File: src/rtl/apb_pkg.sv
// apb_pkg: shared APB state, command/response types and default widths
package apb_pkg;
  localparam int APB_ADDR_W  = 32;
  localparam int APB_DATA_W  = 32;
  localparam int APB_TIMEOUT = 16;
  typedef enum logic [1:0] {IDLE, SETUP, ACCESS} apb_state_e;
  typedef struct packed {
    logic                  write;
    logic [APB_ADDR_W-1:0] addr;
    logic [APB_DATA_W-1:0] wdata;
  } apb_cmd_t;
  typedef struct packed {
    logic [APB_DATA_W-1:0] rdata;
    logic                  err;
  } apb_rsp_t;
endpackage

File: src/rtl/apb_timeout_cnt.sv
// apb_timeout_cnt: ACCESS wait counter that flags when LIMIT stalled cycles have elapsed
module apb_timeout_cnt #(
  parameter int LIMIT = 16
) (
  input  logic clk,
  input  logic rst,
  input  logic clr,
  input  logic inc,
  output logic expired
);
  localparam int W = $clog2(LIMIT + 1);
  logic [W-1:0] cnt;
  assign expired = cnt == W'(LIMIT);
  // count stalled cycles, saturating at the limit
  always_ff @(posedge clk)
    if (rst || clr) cnt <= '0;
    else if (inc && !expired) cnt <= cnt + 1'b1;
endmodule

File: src/rtl/apb_master.sv
// apb_master: valid/ready command stream to APB3 transfers; APB_MASTER_TIMEOUT_EN adds an ACCESS stall abort
module apb_master
  import apb_pkg::*;
#(
  parameter int ADDR_WIDTH     = APB_ADDR_W,
  parameter int DATA_WIDTH     = APB_DATA_W,
  parameter int TIMEOUT_CYCLES = APB_TIMEOUT
) (
  input  logic                  PCLK,
  input  logic                  PRESET,
  input  logic                  cmd_valid,
  output logic                  cmd_ready,
  input  logic                  cmd_write,
  input  logic [ADDR_WIDTH-1:0] cmd_addr,
  input  logic [DATA_WIDTH-1:0] cmd_wdata,
  output logic                  rsp_valid,
  output logic [DATA_WIDTH-1:0] rsp_rdata,
  output logic                  rsp_err,
  output logic                  PSEL,
  output logic                  PENABLE,
  output logic                  PWRITE,
  output logic [ADDR_WIDTH-1:0] PADDR,
  output logic [DATA_WIDTH-1:0] PWDATA,
  input  logic [DATA_WIDTH-1:0] PRDATA,
  input  logic                  PREADY,
  input  logic                  PSLVERR
);
  apb_state_e state, state_next;
  logic timeout, done;
`ifdef APB_MASTER_TIMEOUT_EN
  logic expired;
  apb_timeout_cnt #(.LIMIT(TIMEOUT_CYCLES)) u_timeout (
    .clk    (PCLK),
    .rst    (PRESET),
    .clr    (state == SETUP),
    .inc    (state == ACCESS && !PREADY),
    .expired(expired)
  );
  assign timeout = state == ACCESS && !PREADY && expired;
`else
  assign timeout = 1'b0;
`endif
  assign cmd_ready = state == IDLE;
  assign done      = state == ACCESS && (PREADY || timeout);
  // next-state: IDLE -> SETUP on a command, SETUP -> ACCESS always, ACCESS -> IDLE on completion
  always_comb begin
    state_next = state;
    state_next = state == IDLE   ? (cmd_valid ? SETUP : IDLE) :
                 state == SETUP  ? ACCESS :
                 done            ? IDLE : ACCESS;
  end
  // state, APB pins and response pulse are all registered
  always_ff @(posedge PCLK)
    if (PRESET) begin
      state     <= IDLE;
      PSEL      <= 1'b0;
      PENABLE   <= 1'b0;
      PWRITE    <= 1'b0;
      PADDR     <= '0;
      PWDATA    <= '0;
      rsp_valid <= 1'b0;
      rsp_rdata <= '0;
      rsp_err   <= 1'b0;
    end else begin
      state     <= state_next;
      PSEL      <= state_next != IDLE;
      PENABLE   <= state_next == ACCESS;
      if (state == IDLE && cmd_valid) begin
        PWRITE <= cmd_write;
        PADDR  <= cmd_addr;
        PWDATA <= cmd_write ? cmd_wdata : '0;
      end
      rsp_valid <= done;
      rsp_rdata <= (state == ACCESS && PREADY && !PWRITE) ? PRDATA : '0;
      rsp_err   <= state == ACCESS && (PREADY ? PSLVERR : timeout);
    end
endmodule

File: config.mk
export PLATFORM = ihp-sg13g2
export DESIGN_NAME = apb_master
export DESIGN_NICKNAME = d
export VERILOG_FILES = /design/src/rtl/apb_pkg.sv /design/src/rtl/apb_timeout_cnt.sv /design/src/rtl/apb_master.sv
export SDC_FILE = /design/constraint.sdc
export NUM_CORES = 1
export LEC_CHECK = 0
export BUFFER_PORTS_ARGS = -buffer_cell sg13g2_buf_2
export CORE_MARGIN = 30
export CORE_UTILIZATION = 48
export CTS_CLUSTER_DIAMETER = 150
export DETAILED_ROUTE_END_ITERATION = 8
export GPL_TIMING_DRIVEN = 0
export MAX_ROUTING_LAYER = Metal4
export PLACE_DENSITY = 0.81
export SYNTH_ARGS = -nofsm -noshare
export SYNTH_HDL_FRONTEND = slang
export SYNTH_SLANG_ARGS = --single-unit
File: constraint.sdc
create_clock -name PCLK -period 1 [get_ports PCLK]
set_input_delay 0.05 -clock PCLK [delete_from_list [all_inputs] [get_ports PCLK]]
set_output_delay 0.05 -clock PCLK [all_outputs]
set_load 0.02 [all_outputs]
File: ihp-sg13g2_excerpts/config.mk
# Excerpt of ihp-sg13g2/config.mk
# A value set with ?= is a default, which the design's own settings replace.
export DONT_USE_CELLS += \
sg13g2_lgcp_1 \
sg13g2_sighold \
sg13g2_slgcp_1 \
sg13g2_dfrbp_2
export IO_PLACER_V ?= Metal2
export IO_PLACER_H ?= Metal3
export MIN_ROUTING_LAYER    ?= Metal2
export MAX_ROUTING_LAYER    ?= Metal5
File: ihp-sg13g2_excerpts/tech.lef
# Excerpt of ihp-sg13g2/lef/sg13g2_tech.lef
LAYER Metal2
  TYPE ROUTING ;
  DIRECTION VERTICAL ;
  PITCH 0.48 ;
  WIDTH 0.20 ;
END Metal2
LAYER Metal3
  TYPE ROUTING ;
  DIRECTION HORIZONTAL ;
  PITCH 0.42 ;
  WIDTH 0.20 ;
END Metal3
LAYER Metal4
  TYPE ROUTING ;
  DIRECTION VERTICAL ;
  PITCH 0.48 ;
  WIDTH 0.20 ;
END Metal4
LAYER Metal5
  TYPE ROUTING ;
  DIRECTION HORIZONTAL ;
  PITCH 0.42 ;
  WIDTH 0.20 ;
END Metal5
# Excerpt of ihp-sg13g2/lef/sg13g2_stdcell.lef
SITE CoreSite
  CLASS CORE ;
  SIZE 0.48 BY 3.78 ;
END CoreSite
File: ihp-sg13g2_excerpts/setRC.tcl
# Excerpt of ihp-sg13g2/setRC.tcl
# kohm/um and pF/um, for estimates until the routed wires are extracted.
set_layer_rc -layer Metal2 -resistance 2.53519E-03 -capacitance 1.69121E-04
set_layer_rc -layer Metal3 -resistance 1.54329E-03 -capacitance 1.82832E-04
set_layer_rc -layer Metal4 -resistance 6.31424E-04 -capacitance 1.66454E-04
set_layer_rc -layer Metal5 -resistance 6.84051E-04 -capacitance 8.57431E-05
set_wire_rc -signal -resistance 2.07259E-03 -capacitance 1.73072E-04
set_wire_rc -clock -resistance 2.48603E-03 -capacitance 1.44812E-04
File: ihp-sg13g2_excerpts/cells.lib
/* Parts of the Liberty data used for synthesis and timing (excerpt, values as in the source). It
   holds, for a selection of cell families, the type with the most total area after synthesis (run
   1). It also covers part of the worst setup path after layout (run 1). Delay tables are given for
   some arcs of that path, cut to the rows and columns near its slews and loads. Further tables are
   examples, with their first few index points only. Everything else is left out. */
/* ihp-sg13g2/lib/sg13g2_stdcell_typ_1p20V_25C.lib */
library (sg13g2_stdcell_typ_1p20V_25C) {
  delay_model : table_lookup;
  capacitive_load_unit (1,pf);
  leakage_power_unit : "1pW";
  time_unit : "1ns";
  voltage_unit : "1V";
  nom_temperature : 25;
  nom_voltage : 1.2;
  operating_conditions (sg13g2_stdcell_typ_1p20V_25C) {
    process : 1;
    temperature : 25;
    voltage : 1.2;
  }
  lu_table_template (TIMING_DELAY_7x7ds1) {
    variable_1 : input_net_transition;
    variable_2 : total_output_net_capacitance;
  }
  power_lut_template (passive_POWER_7x1ds1) {
    variable_1 : input_transition_time;
  }
  cell (sg13g2_a21oi_1) {
    area : 9.072;
    cell_leakage_power : 114.477;
    pin (Y) {
      direction : "output";
      function : "!((A1*A2)+B1)";
    }
    pin (A1) {
      direction : "input";
      capacitance : 0.00301392;
    }
    pin (A2) {
      direction : "input";
      capacitance : 0.00304949;
    }
    pin (B1) {
      direction : "input";
      capacitance : 0.00287829;
    }
  }
  cell (sg13g2_a21oi_2) {
    area : 14.5152;
    pin (Y) {
      direction : "output";
      function : "!((A1*A2)+B1)";
      timing () {
        related_pin : "A1";
        timing_sense : negative_unate;
        timing_type : combinational;
        cell_rise (TIMING_DELAY_7x7ds1) {
          index_1 ("0.0186, 0.0966");
          index_2 ("0.001, 0.0468");
          values ( \
            "0.0426892, 0.17852", \
            "0.0672979, 0.210893" \
          );
        }
      }
    }
    pin (A1) {
      direction : "input";
      capacitance : 0.00581304;
    }
    pin (A2) {
      direction : "input";
      capacitance : 0.00608028;
    }
    pin (B1) {
      direction : "input";
      capacitance : 0.00564011;
    }
  }
  cell (sg13g2_buf_16) {
    area : 45.36;
    pin (X) {
      direction : "output";
      function : "A";
      timing () {
        related_pin : "A";
        timing_sense : positive_unate;
        timing_type : combinational;
        cell_rise (TIMING_DELAY_7x7ds1) {
          index_1 ("0.0186, 0.0966, 0.174");
          index_2 ("0.001, 0.3744, 0.624");
          values ( \
            "0.0559696, 0.129942, 0.174003", \
            "0.09361, 0.168776, 0.212744", \
            "0.118026, 0.195208, 0.238981" \
          );
        }
      }
    }
    pin (A) {
      direction : "input";
      capacitance : 0.0170499;
    }
  }
  cell (sg13g2_buf_2) {
    area : 9.072;
    pin (X) {
      direction : "output";
      function : "A";
      timing () {
        related_pin : "A";
        timing_sense : positive_unate;
        timing_type : combinational;
        cell_rise (TIMING_DELAY_7x7ds1) {
          index_1 ("0.0186, 0.0966, 0.174");
          index_2 ("0.001, 0.0468, 0.078");
          values ( \
            "0.0560683, 0.126202, 0.169967", \
            "0.0935084, 0.164723, 0.20844", \
            "0.117733, 0.190429, 0.234213" \
          );
        }
      }
    }
    pin (A) {
      direction : "input";
      capacitance : 0.00261926;
    }
  }
  cell (sg13g2_dfrbpq_1) {
    area : 48.9888;
    cell_leakage_power : 510.516;
    pin (Q) {
      direction : "output";
      function : "IQ";
      timing () {
        related_pin : "CLK";
        timing_sense : non_unate;
        timing_type : rising_edge;
        cell_fall (TIMING_DELAY_7x7ds1) {
          index_1 ("0.0186, 0.0966, 0.174");
          index_2 ("0.001, 0.0234");
          values ( \
            "0.154285, 0.209118", \
            "0.191894, 0.246853", \
            "0.217177, 0.272107" \
          );
        }
      }
    }
    pin (CLK) {
      direction : "input";
      capacitance : 0.00276968;
      internal_power () {
        rise_power (passive_POWER_7x1ds1) {
          index_1 ("0.0186, 0.0966, 0.174");
          values ( \
            "0.0110468, 0.0106605, 0.0106869" \
          );
        }
      }
    }
    pin (D) {
      direction : "input";
      capacitance : 0.00141962;
    }
    pin (RESET_B) {
      direction : "input";
      capacitance : 0.00508666;
    }
    ff (IQ,IQN) {
      clear : "RESET_B'";
      clocked_on : "CLK";
      next_state : "D";
    }
  }
  cell (sg13g2_inv_8) {
    area : 18.144;
    pin (Y) {
      direction : "output";
      function : "!(A)";
      timing () {
        related_pin : "A";
        timing_sense : negative_unate;
        timing_type : combinational;
        cell_rise (TIMING_DELAY_7x7ds1) {
          index_1 ("0.0186, 0.0966");
          index_2 ("0.001, 0.1872");
          values ( \
            "0.0163317, 0.0846279", \
            "0.0300496, 0.127015" \
          );
        }
      }
    }
    pin (A) {
      direction : "input";
      capacitance : 0.0224507;
    }
  }
  cell (sg13g2_nand3_1) {
    area : 9.072;
    pin (Y) {
      direction : "output";
      function : "!(A*B*C)";
      timing () {
        related_pin : "C";
        timing_sense : negative_unate;
        timing_type : combinational;
        cell_fall (TIMING_DELAY_7x7ds1) {
          index_1 ("0.0186, 0.0966, 0.174");
          index_2 ("0.001, 0.0234");
          values ( \
            "0.0571511, 0.192513", \
            "0.0828929, 0.223763", \
            "0.099889, 0.250183" \
          );
        }
      }
    }
    pin (A) {
      direction : "input";
      capacitance : 0.00287977;
    }
    pin (B) {
      direction : "input";
      capacitance : 0.00300949;
    }
    pin (C) {
      direction : "input";
      capacitance : 0.00297917;
    }
  }
  cell (sg13g2_o21ai_1) {
    area : 9.072;
    cell_leakage_power : 126.64;
    pin (Y) {
      direction : "output";
      function : "!((A1+A2)*B1)";
    }
    pin (A1) {
      direction : "input";
      capacitance : 0.00337155;
    }
    pin (A2) {
      direction : "input";
      capacitance : 0.0033406;
    }
    pin (B1) {
      direction : "input";
      capacitance : 0.00320963;
    }
  }
  cell (sg13g2_or2_1) {
    area : 9.072;
    pin (X) {
      direction : "output";
      function : "(A+B)";
      timing () {
        related_pin : "A";
        timing_sense : positive_unate;
        timing_type : combinational;
        cell_fall (TIMING_DELAY_7x7ds1) {
          index_1 ("0.0186, 0.0966, 0.174");
          index_2 ("0.001, 0.0234, 0.039");
          values ( \
            "0.0927283, 0.157376, 0.193404", \
            "0.122088, 0.187558, 0.223618", \
            "0.142595, 0.209748, 0.246085" \
          );
        }
      }
    }
    pin (A) {
      direction : "input";
      capacitance : 0.00246875;
    }
    pin (B) {
      direction : "input";
      capacitance : 0.00229712;
    }
  }
}
### Word level (Yosys, flattened, before mapping)

Cells that the tools add are included.

* bits in registers: 103
* input bits: 102
* output and inout bits: 102
* logic and storage cells: 27

* equal/unequal tests: 3
* mux-type cells: 6
* bitwise operators: 1
* reductions and logical operators: 8

Operators by type and width (count)
* 32-bit 2-to-1 mux: 1
* 2-bit 2-to-1 mux: 3
* 2-bit == test (second input constant): 2
* 1-bit logical AND: 4
* 2-bit by 1-bit == test with 1-bit output (second input constant): 1
* 2-bit logical NOT: 1
* 1-bit 2-to-1 mux: 2
* 2-bit nonzero test: 1
* 2-bit OR reduction: 1
* 1-bit logical NOT: 1
* 1-bit inverter: 1

### Logic depth before layout (Yosys ltp)

Gate-level depths: netlist (run 1).

* depth after elaboration: 6
* mapped depth: 7
* mapped depth without buffers: 4

### Worst setup path after synthesis (run 1)

No wires, ideal clock.

* path kind: reg2reg
* start: register PENABLE (netlist name)
* end: register PWDATA[26]
* setup time: 0.127 ns
* arrival time: 0.810 ns
* required time: 0.873 ns
* setup slack: 0.063 ns
* cell stages (with the launch flop): 8
* buffers on the path: 3
* cells stage by stage: dfrbpq_1 or2_1 buf_4 inv_4 buf_8 buf_4 nand4_1 o21ai_1

RTL lines
* end signal: assignment: line apb_master.sv:71 `PWDATA <= cmd_write ? cmd_wdata : '0;`
* end: declaration: line apb_master.sv:23 `output logic [DATA_WIDTH-1:0] PWDATA,`

### Final worst setup path (run 1)

* start: register state[0]
* end: register PADDR[26]

* longest elaborated chain between the ends: 2

RTL lines
* start: declaration: line apb_master.sv:28 `apb_state_e state, state_next;`
* start signal: assignment: line apb_master.sv:65 `state <= state_next;`
* 2-bit logical NOT: line apb_master.sv:68 `if (state == IDLE && cmd_valid) begin`
* 1-bit logical AND: line apb_master.sv:68
* end signal: assignment: line apb_master.sv:70 `PADDR <= cmd_addr;`
* end: declaration: line apb_master.sv:22 `output logic [ADDR_WIDTH-1:0] PADDR,`

No other way between the ends.
A chain may end at the register's enable or synchronous reset.

### Cells and area after synthesis (run 1), for the excerpt's cell types

Cells by type
* dfrbpq_1: count 102, total area 4996.9 um2
* o21ai_1: count 64, total area 580.6 um2
* a21oi_1: count 62, total area 562.5 um2
* nand3_1: count 32, total area 290.3 um2
* buf_2: count 5, total area 45.4 um2
* or2_1: count 1, total area 9.1 um2
* other types (16): count 119, total area 1197.5 um2
* total: count 385, total area 7682.2 um2

### Cell delays on the worst setup path of the routed design (run 1)

Loads are pin plus wire capacitance. Wire resistance can move a delay away from a plain table lookup.

* path kind: reg2reg
* launch clock arrival: 0.3352 ns

Arcs
* dfrbpq_1: timing arc CLK -> Q, edge in and out rise -> fall, input wire delay 0.0000 ns, slew at the input 0.0376 ns, fanout 2, load 0.0092 pF, arc delay 0.1835 ns
* or2_1: timing arc A -> X, edge in and out fall -> fall, input wire delay 0.0001 ns, slew at the input 0.0369 ns, fanout 1, load 0.0112 pF, arc delay 0.1290 ns
* buf_8: timing arc A -> X, edge in and out fall -> fall, input wire delay 0.0002 ns, slew at the input 0.0506 ns, fanout 3, load 0.0385 pF, arc delay 0.0912 ns
* inv_8: timing arc A -> Y, edge in and out fall -> rise, input wire delay 0.0010 ns, slew at the input 0.0299 ns, fanout 3, load 0.0283 pF, arc delay 0.0289 ns
* buf_16: timing arc A -> X, edge in and out rise -> rise, input wire delay 0.0003 ns, slew at the input 0.0232 ns, fanout 2, load 0.0242 pF, arc delay 0.0628 ns
* buf_16: timing arc A -> X, edge in and out rise -> rise, input wire delay 0.0004 ns, slew at the input 0.0201 ns, fanout 6, load 0.0635 pF, arc delay 0.0688 ns
* buf_16: timing arc A -> X, edge in and out rise -> rise, input wire delay 0.0006 ns, slew at the input 0.0288 ns, fanout 3, load 0.0334 pF, arc delay 0.0671 ns
* buf_2: timing arc A -> X, edge in and out rise -> rise, input wire delay 0.0006 ns, slew at the input 0.0225 ns, fanout 8, load 0.0404 pF, arc delay 0.1181 ns
* nand3_1: timing arc C -> Y, edge in and out rise -> fall, input wire delay 0.0006 ns, slew at the input 0.0909 ns, fanout 1, load 0.0062 pF, arc delay 0.1138 ns
* a21oi_2: timing arc A1 -> Y, edge in and out fall -> rise, input wire delay 0.0000 ns, slew at the input 0.0863 ns, fanout 1, load 0.0100 pF, arc delay 0.0922 ns

* arrival time: 1.2945 ns
* required time: 1.2056 ns
* setup slack: -0.0888 ns

==> flow_summary.yaml, run 1 <==
critical_path:
  rrSetupSlack_ps: -90
  crit_fanout: 8
  rr_worst_depth: 9
  startpoint_type: "flip-flop"
  end_kind: "flip-flop"
  critical_path_arrival_ps: 1290
  r2r_end: "PADDR[26]$_SDFFE_PP0P_"
  r2r-start: "state[0]$_SDFF_PP0_"
  cp.required_ps: 1210
  critPathKind: "reg -> reg"
detailed_routing:
  drt_iter0_markers: 291
  drt_pre_antenna_iters: 5
  ant_nets: 0
  wire_per_inst_um: 31.64
  vias_per_cell: 5.391
  num_vias: 4679
  drc: 0
  postRouteWirelength_um: 27460
run:
  maxCapViolCount: 0
power:
  p_int_mw: 7.644
  pwr-share-comb: 0.140
  p_sw_mw: 1.721
  swShare: 0.1837
  pwr-share-seq: 0.614
  power.leakage_nw: 297.6
  power_density_mw_per_mm2: 702.3
  pwr-share-clk: 0.246
  vdd_drop_max_v: 0.01992
layout:
  fin_cells: 868
  area_delta_synth_final_pct: 73.57
  drive_above_1_share: 0.3134
  n_antenna_cell: 0
  nFillCells: 493
  final_core_util: 0.8468
  final_nets: 962
  design_area_mm2: 0.01333
timing:
  drv_fanout: 1
  max_freq_mhz: 918.4
  timing.setup.tns_ps: -2655
  maxSlewHeadroom: 0.9185
  worst_pin_slew_ps: 204.4
  clock_skew_ps: 8.122
  fin_crit_ps: 1089
  setup_slack_ps: -88.85
  maxSlewViolCount: 0
  hold_viol_final: 0
  final-setup-viol-count: 64
  post-route-period-util: 1.089
  rsz0062_at_grt: "yes"
yosys:
  synthCells: 385
  synthTopCellsByArea: "dfrbpq_1, o21ai_1, a21oi_1"
  ys_ff_latch: 102
  ys_types: 22
  synth_top_area_frac: 0.6504
  ys.flop_type: "dfrbpq_1"
  syn_area_per_cell_um2: 19.95
  synthTopCellsByCount: "dfrbpq_1, o21ai_1, a21oi_1, and2_1"
  synth_most_common_cell: "dfrbpq_1"
  ys_seq_area_frac: 0.6504
  yosysWarnings: 1
  synth_area_mm2: 0.007682
  yosys.area.top_type: "dfrbpq_1"
worst_hold_path:
  hold_path_end: "PWDATA[4]$_SDFFE_PP0P_"
  whs_path_depth: 4
  hp-start: "cmd_valid"
  hp-class: "in -> reg"
placed_design:
  hpwl_um: 18840
  io_buffers: 202
  dp.cells: 727
  place_area_mm2: 0.01053
  globalplace.congestion: 0.7741
global_route:
  antenna_found_initial: 0
  grt_use_total: 0.1435
  grt_pass1_vias: 4828
  grt_overflow_total: 0
  grt_max_degree: 17
  grt_pass1_wl_um: 38910
floorplan:
  fp.coreArea_mm2: 0.01575
  die_x_um: 186.5
  die_area_mm2: 0.03479
  pin_count: 204
  tapCellCount: 0
  die_y_um: 186.5
  rows: 33
  initial_core_util: 0.4878
clocking:
  root_buffer: "buf_4"
  cts_max_path_buffers: 2
  cts_inserted_buffers: 17
  cts_tree: "done"
  htreeDepth: 4
  clk_latency_ps: 340
  cts_sinks: 102
  clkTransAtPathRegs_ps: 40
status:
  violations: "max-fanout violations, negative setup slack"
  status: "finished, violations left"
==> state kept, by name (all words and copies together), names as in the netlist <==
signal,cells
PADDR,32
PENABLE,1
rsp_valid,1
rsp_err,1
rsp_rdata,32
PSEL,1
PWDATA,32
state,1
PWRITE,1
==> cell type report <==
| type | instances | area (um^2) | share of cell area |
|---|---|---|---|
| clock inverters | 10 | 54.43 | 0.004082 |
| inverters | 3 | 29.03 | 0.002177 |
| plain buffers | 39 | 509.8 | 0.03824 |
| multi-input cells | 238 | 2248 | 0.1686 |
| clock buffers | 17 | 391.9 | 0.02939 |
| tie cells | 102 | 740.3 | 0.05552 |
| repair buffers | 357 | 4362 | 0.3271 |
| flip-flops and latches | 102 | 4999 | 0.3749 |
==> worst max path at each step <==
stage	start	to	depth (start not counted)
5_1_grt	state[0]$_SDFF_PP0_	PADDR[26]$_SDFFE_PP0P_	9
6_report	state[0]$_SDFF_PP0_	PADDR[26]$_SDFFE_PP0P_	9
2_1_floorplan	PENABLE$_SDFF_PP0_	PWDATA[26]$_SDFFE_PP0P_	7
3_5_place_dp	PENABLE$_SDFF_PP0_	PWDATA[27]$_SDFFE_PP0P_	9
4_1_cts	PENABLE$_SDFF_PP0_	cmd_ready	7
3_3_place_gp	PENABLE$_SDFF_PP0_	PADDR[17]$_SDFFE_PP0P_	7
==> stage by stage <==
| stage | power (mW) | setup slack [ps] | hold WS, ps |
|---|---|---|---|
| after floorplan | 6.217 | 62.62 | 136.5 |
| after global placement | 6.557 | 13.46 | 193.2 |
| after detailed placement | 6.631 | -415.6 | 201.1 |
| after CTS | 9.234 | -88.99 | 0.001138 |
| after global routing | 9.612 | -137.8 | 1.254 |
| final | 9.365 | -88.85 | 8.525 |
==> timing repair <==
action | CTS | global route
setup buffers | 14 | 2
endpoints found under the hold margin | 101 | 1
resized for setup | 58 | 28
pin swaps | 27 | 31
hold buffers | 99 | 1
setup endpoints to repair | 88 | 95
==> cell families (layout without fill, tap and decap cells) <==
kind of cell,after synthesis,after routing,synth area share
muxes,1,1,0.002362
and+or+nand+nor,111,111,0.1401
buffers and inverters,44,426,0.05739
DFF,102,102,0.6504
other,1,102,0.0009447
AOI/OAI and AO/OA,126,126,0.1488
==> worst max-delay path, cell delays in order (launching register included) <==
cell      delay [ps]
dfrbpq_1         180
or2_1            130
buf_8             90
inv_8             30
buf_16            60
buf_16            70
buf_16            70
buf_2            120
nand3_1          110
a21oi_2           90
==> cells in the final DEF (no fill, tap or decap), types with 2 or more instances in the layout <==
master / Yosys / layout
o21ai_1: 64 / 64
dlygate4sd3_1: 0 / 100
dfrbpq_1: 102 / 101
buf_8: 6 / 34
buf_16: 0 / 10
nand2b_1: 4 / 4
inv_1: 2 / 12
tiehi: 1 / 102
and2_1: 33 / 32
buf_1: 28 / 48
nor2b_1: 2 / 2
nand3_1: 32 / 32
buf_2: 5 / 217
a21oi_1: 62 / 61
nand4_1: 32 / 32
nor2_1: 3 / 3
buf_4: 2 / 4
==> power by group through the flow <==
| stage | logic [mW] | clock network [mW] | registers [mW] |
|---|---|---|---|
| 2_1_floorplan | 0.332 | 0 | 5.89 |
| 3_3_place_gp | 0.754 | 0 | 5.80 |
| 3_5_place_dp | 0.820 | 0 | 5.81 |
| 4_1_cts | 1.19 | 2.29 | 5.75 |
| 5_1_grt | 1.40 | 2.46 | 5.75 |
| 6_report | 1.31 | 2.30 | 5.75 |
==> metal layers <==
metal / wire length, um / up-vias / global-route usage
Metal3: 11350 / 159 / 0.1489
Metal4: 963 / 0 / 0.002073
Metal5: 0 / - / -
Metal2: 15150 / 2215 / 0.2781
Metal1: - / 2305 / -
No activity file was read; power rests on OpenSTA's default activity.
==> inputs of run 2 (changes only) <==
CORE_UTILIZATION = 50   (was 48)
PLACE_DENSITY = 0.84   (was 0.81)
clock period = 1.3 ns   (was 1 ns; I/O delays follow)
==> flow_summary.yaml, run 2 (synthesized netlist as in run 1, its figures left out) <==
layout:
  fin_cells: 853
  area_delta_synth_final_pct: 64.53
  reg_top3: "PADDR x32, PWDATA x32, rsp_rdata x32"
  final_cell_mix: "buf_2, tiehi, dfrbpq_1"
  multiInputGateArea_mm2: 0.002237
  drive_above_1_share: 0.2825
  final_common_cell: "buf_2"
  final_nets: 947
  final_core_util: 0.8470
  n_antenna_cell: 0
  regArea_mm2: 0.004999
  nFillCells: 489
floorplan:
  tapCellCount: 0
  die_area_mm2: 0.03384
  die_y_um: 184.0
  fp.coreArea_mm2: 0.01492
  rows: 32
  die_x_um: 184.0
  pin_count: 204
  initial_core_util: 0.5148
timing:
  clock_skew_ps: 5.955
  maxSlewViolCount: 0
  rsz0062_at_grt: "yes"
  setup_slack_ps: 51.37
  final-setup-viol-count: 0
  post-route-period-util: 0.9605
  worst_pin_slew_ps: 425.5
  hold_viol_final: 0
  fin_crit_ps: 1249
  maxSlewHeadroom: 0.8303
  max_freq_mhz: 800.9
  drv_fanout: 1
detailed_routing:
  drc: 0
  wire_per_inst_um: 32.38
  vias_per_cell: 5.600
  ant_nets: 0
  drt_iter0_markers: 407
  num_vias: 4777
  postRouteWirelength_um: 27620
  drt_pre_antenna_iters: 5
global_route:
  grt_use_metal2: 0.2744
  grt_pass1_wl_um: 39610
  grt_overflow_total: 0
  grt_max_degree: 17
  grt_pass1_vias: 4842
  use_metal4: 0.002098
  grt-busiest-layer: "Metal2"
  grt_use_total: 0.1485
  antenna_found_initial: 0
  metal3_usage: 0.1646
power:
  p_sw_mw: 1.265
  vdd_drop_max_v: 0.01072
  pwr-share-comb: 0.124
  pwr-share-seq: 0.630
  power.leakage_nw: 266.8
  power_density_mw_per_mm2: 556.0
  swShare: 0.1801
  pwr-share-clk: 0.246
  p_int_mw: 5.761
placed_design:
  hpwl_um: 19000
  globalplace.congestion: 0.7731
  io_buffers: 202
  pre_cts_ws_ps: -116.3
  dp.cells: 727
clocking:
  root_buffer: "buf_4"
  htreeDepth: 4
  cts_tree: "done"
  clkTransAtPathRegs_ps: 40
  cts_inserted_buffers: 17
  clk_latency_ps: 330
  cts_sinks: 102
  cts_setup_buffers: 0
  cts_max_path_buffers: 2
critical_path:
  cp.required_ps: 1490
  critical_path_arrival_ps: 1440
  crit_fanout: 8
  end_kind: "flip-flop"
  startpoint_type: "flip-flop"
  critPathKind: "reg -> reg"
run:
  maxCapViolCount: 0
status:
  status: "finished, violations left"
  violations: "max-fanout violations"
worst_hold_path:
  hp-class: "in -> reg"
-- run 2: cell types whose count changed in the layout (fill, tap and decap cells not counted), sizes merged --
cell	delta
buf	-14
dlygate4sd3	-1
-- run 2: routing by layer --
| metal | vias to the layer above | wire, um |
|---|---|---|
| Metal1 | 2281 | - |
| Metal2 | 2270 | 14470 |
| Metal3 | 226 | 11940 |
| Metal4 | 0 | 1207 |
| Metal5 | - | 0 |
-- run 2: repair_timing --
| item | 4_1_cts | 5_1_grt |
|---|---|---|
| setup endpoints to repair | 33 | 28 |
| resized for setup | 3 | 8 |
| gates cloned | 0 | 0 |
| hold endpoints to repair | 99 | 0 |
| hold buffers | 99 | 0 |
| pin swaps | 0 | 2 |
-- run 2: power by group through the flow --
stage               Sequential, mW  Combinational, mW  Clock (mW)
finish                        4.43              0.872        1.73
global route                  4.43              0.935        1.85
CTS                           4.42              0.823        1.75
detailed placement            4.47              0.631           0
global placement              4.46              0.579           0
floorplan                     4.53              0.255           0
-- run 2: critical path: stages (launching register included) --
cell      delay (ps)
dfrbpq_2         200
or2_1            120
buf_8            100
inv_4             40
buf_8             70
buf_4            120
buf_2            100
buf_2            130
nand3_1          120
a21oi_1          110
-- run 2: per-stage QoR --
step	area (um^2)	TNS (ps)	hold WS [ps]	power, mW
after global placement	10250	0	207.8	5.043
final	12640	0	32.65	7.027
after global routing	12640	-6.081	29.90	7.217
after floorplan	8415	0	151.5	4.782
after detailed placement	10530	-1881	214.2	5.100
after CTS	12600	0	2.312	7.000
-- run 2: area by class of cell --
type	instances	area share
plain buffers	41	0.03460
clock buffers	17	0.03101
clock inverters	10	0.004307
inverters	3	0.001723
multi-input cells	238	0.1770
flip-flops and latches	102	0.3955
tie cells	102	0.05857
repair buffers	340	0.2973
-- run 2: path summary, 6_finish.rpt --
path | startpoint | to | slack [ps] | cells past startpoint
setup / recovery | PENABLE$_SDFF_PP0_ | PADDR[13]$_SDFFE_PP0P_ | 50 | 9
hold / removal | PREADY | rsp_err$_SDFF_PP0_ | 30 | 4
setup reg to reg | PENABLE$_SDFF_PP0_ | PADDR[13]$_SDFFE_PP0P_ | 50 | 9
hold reg to reg | PWDATA[20]$_SDFFE_PP0P_ | PWDATA[20]$_SDFFE_PP0P_ | 300 | 2
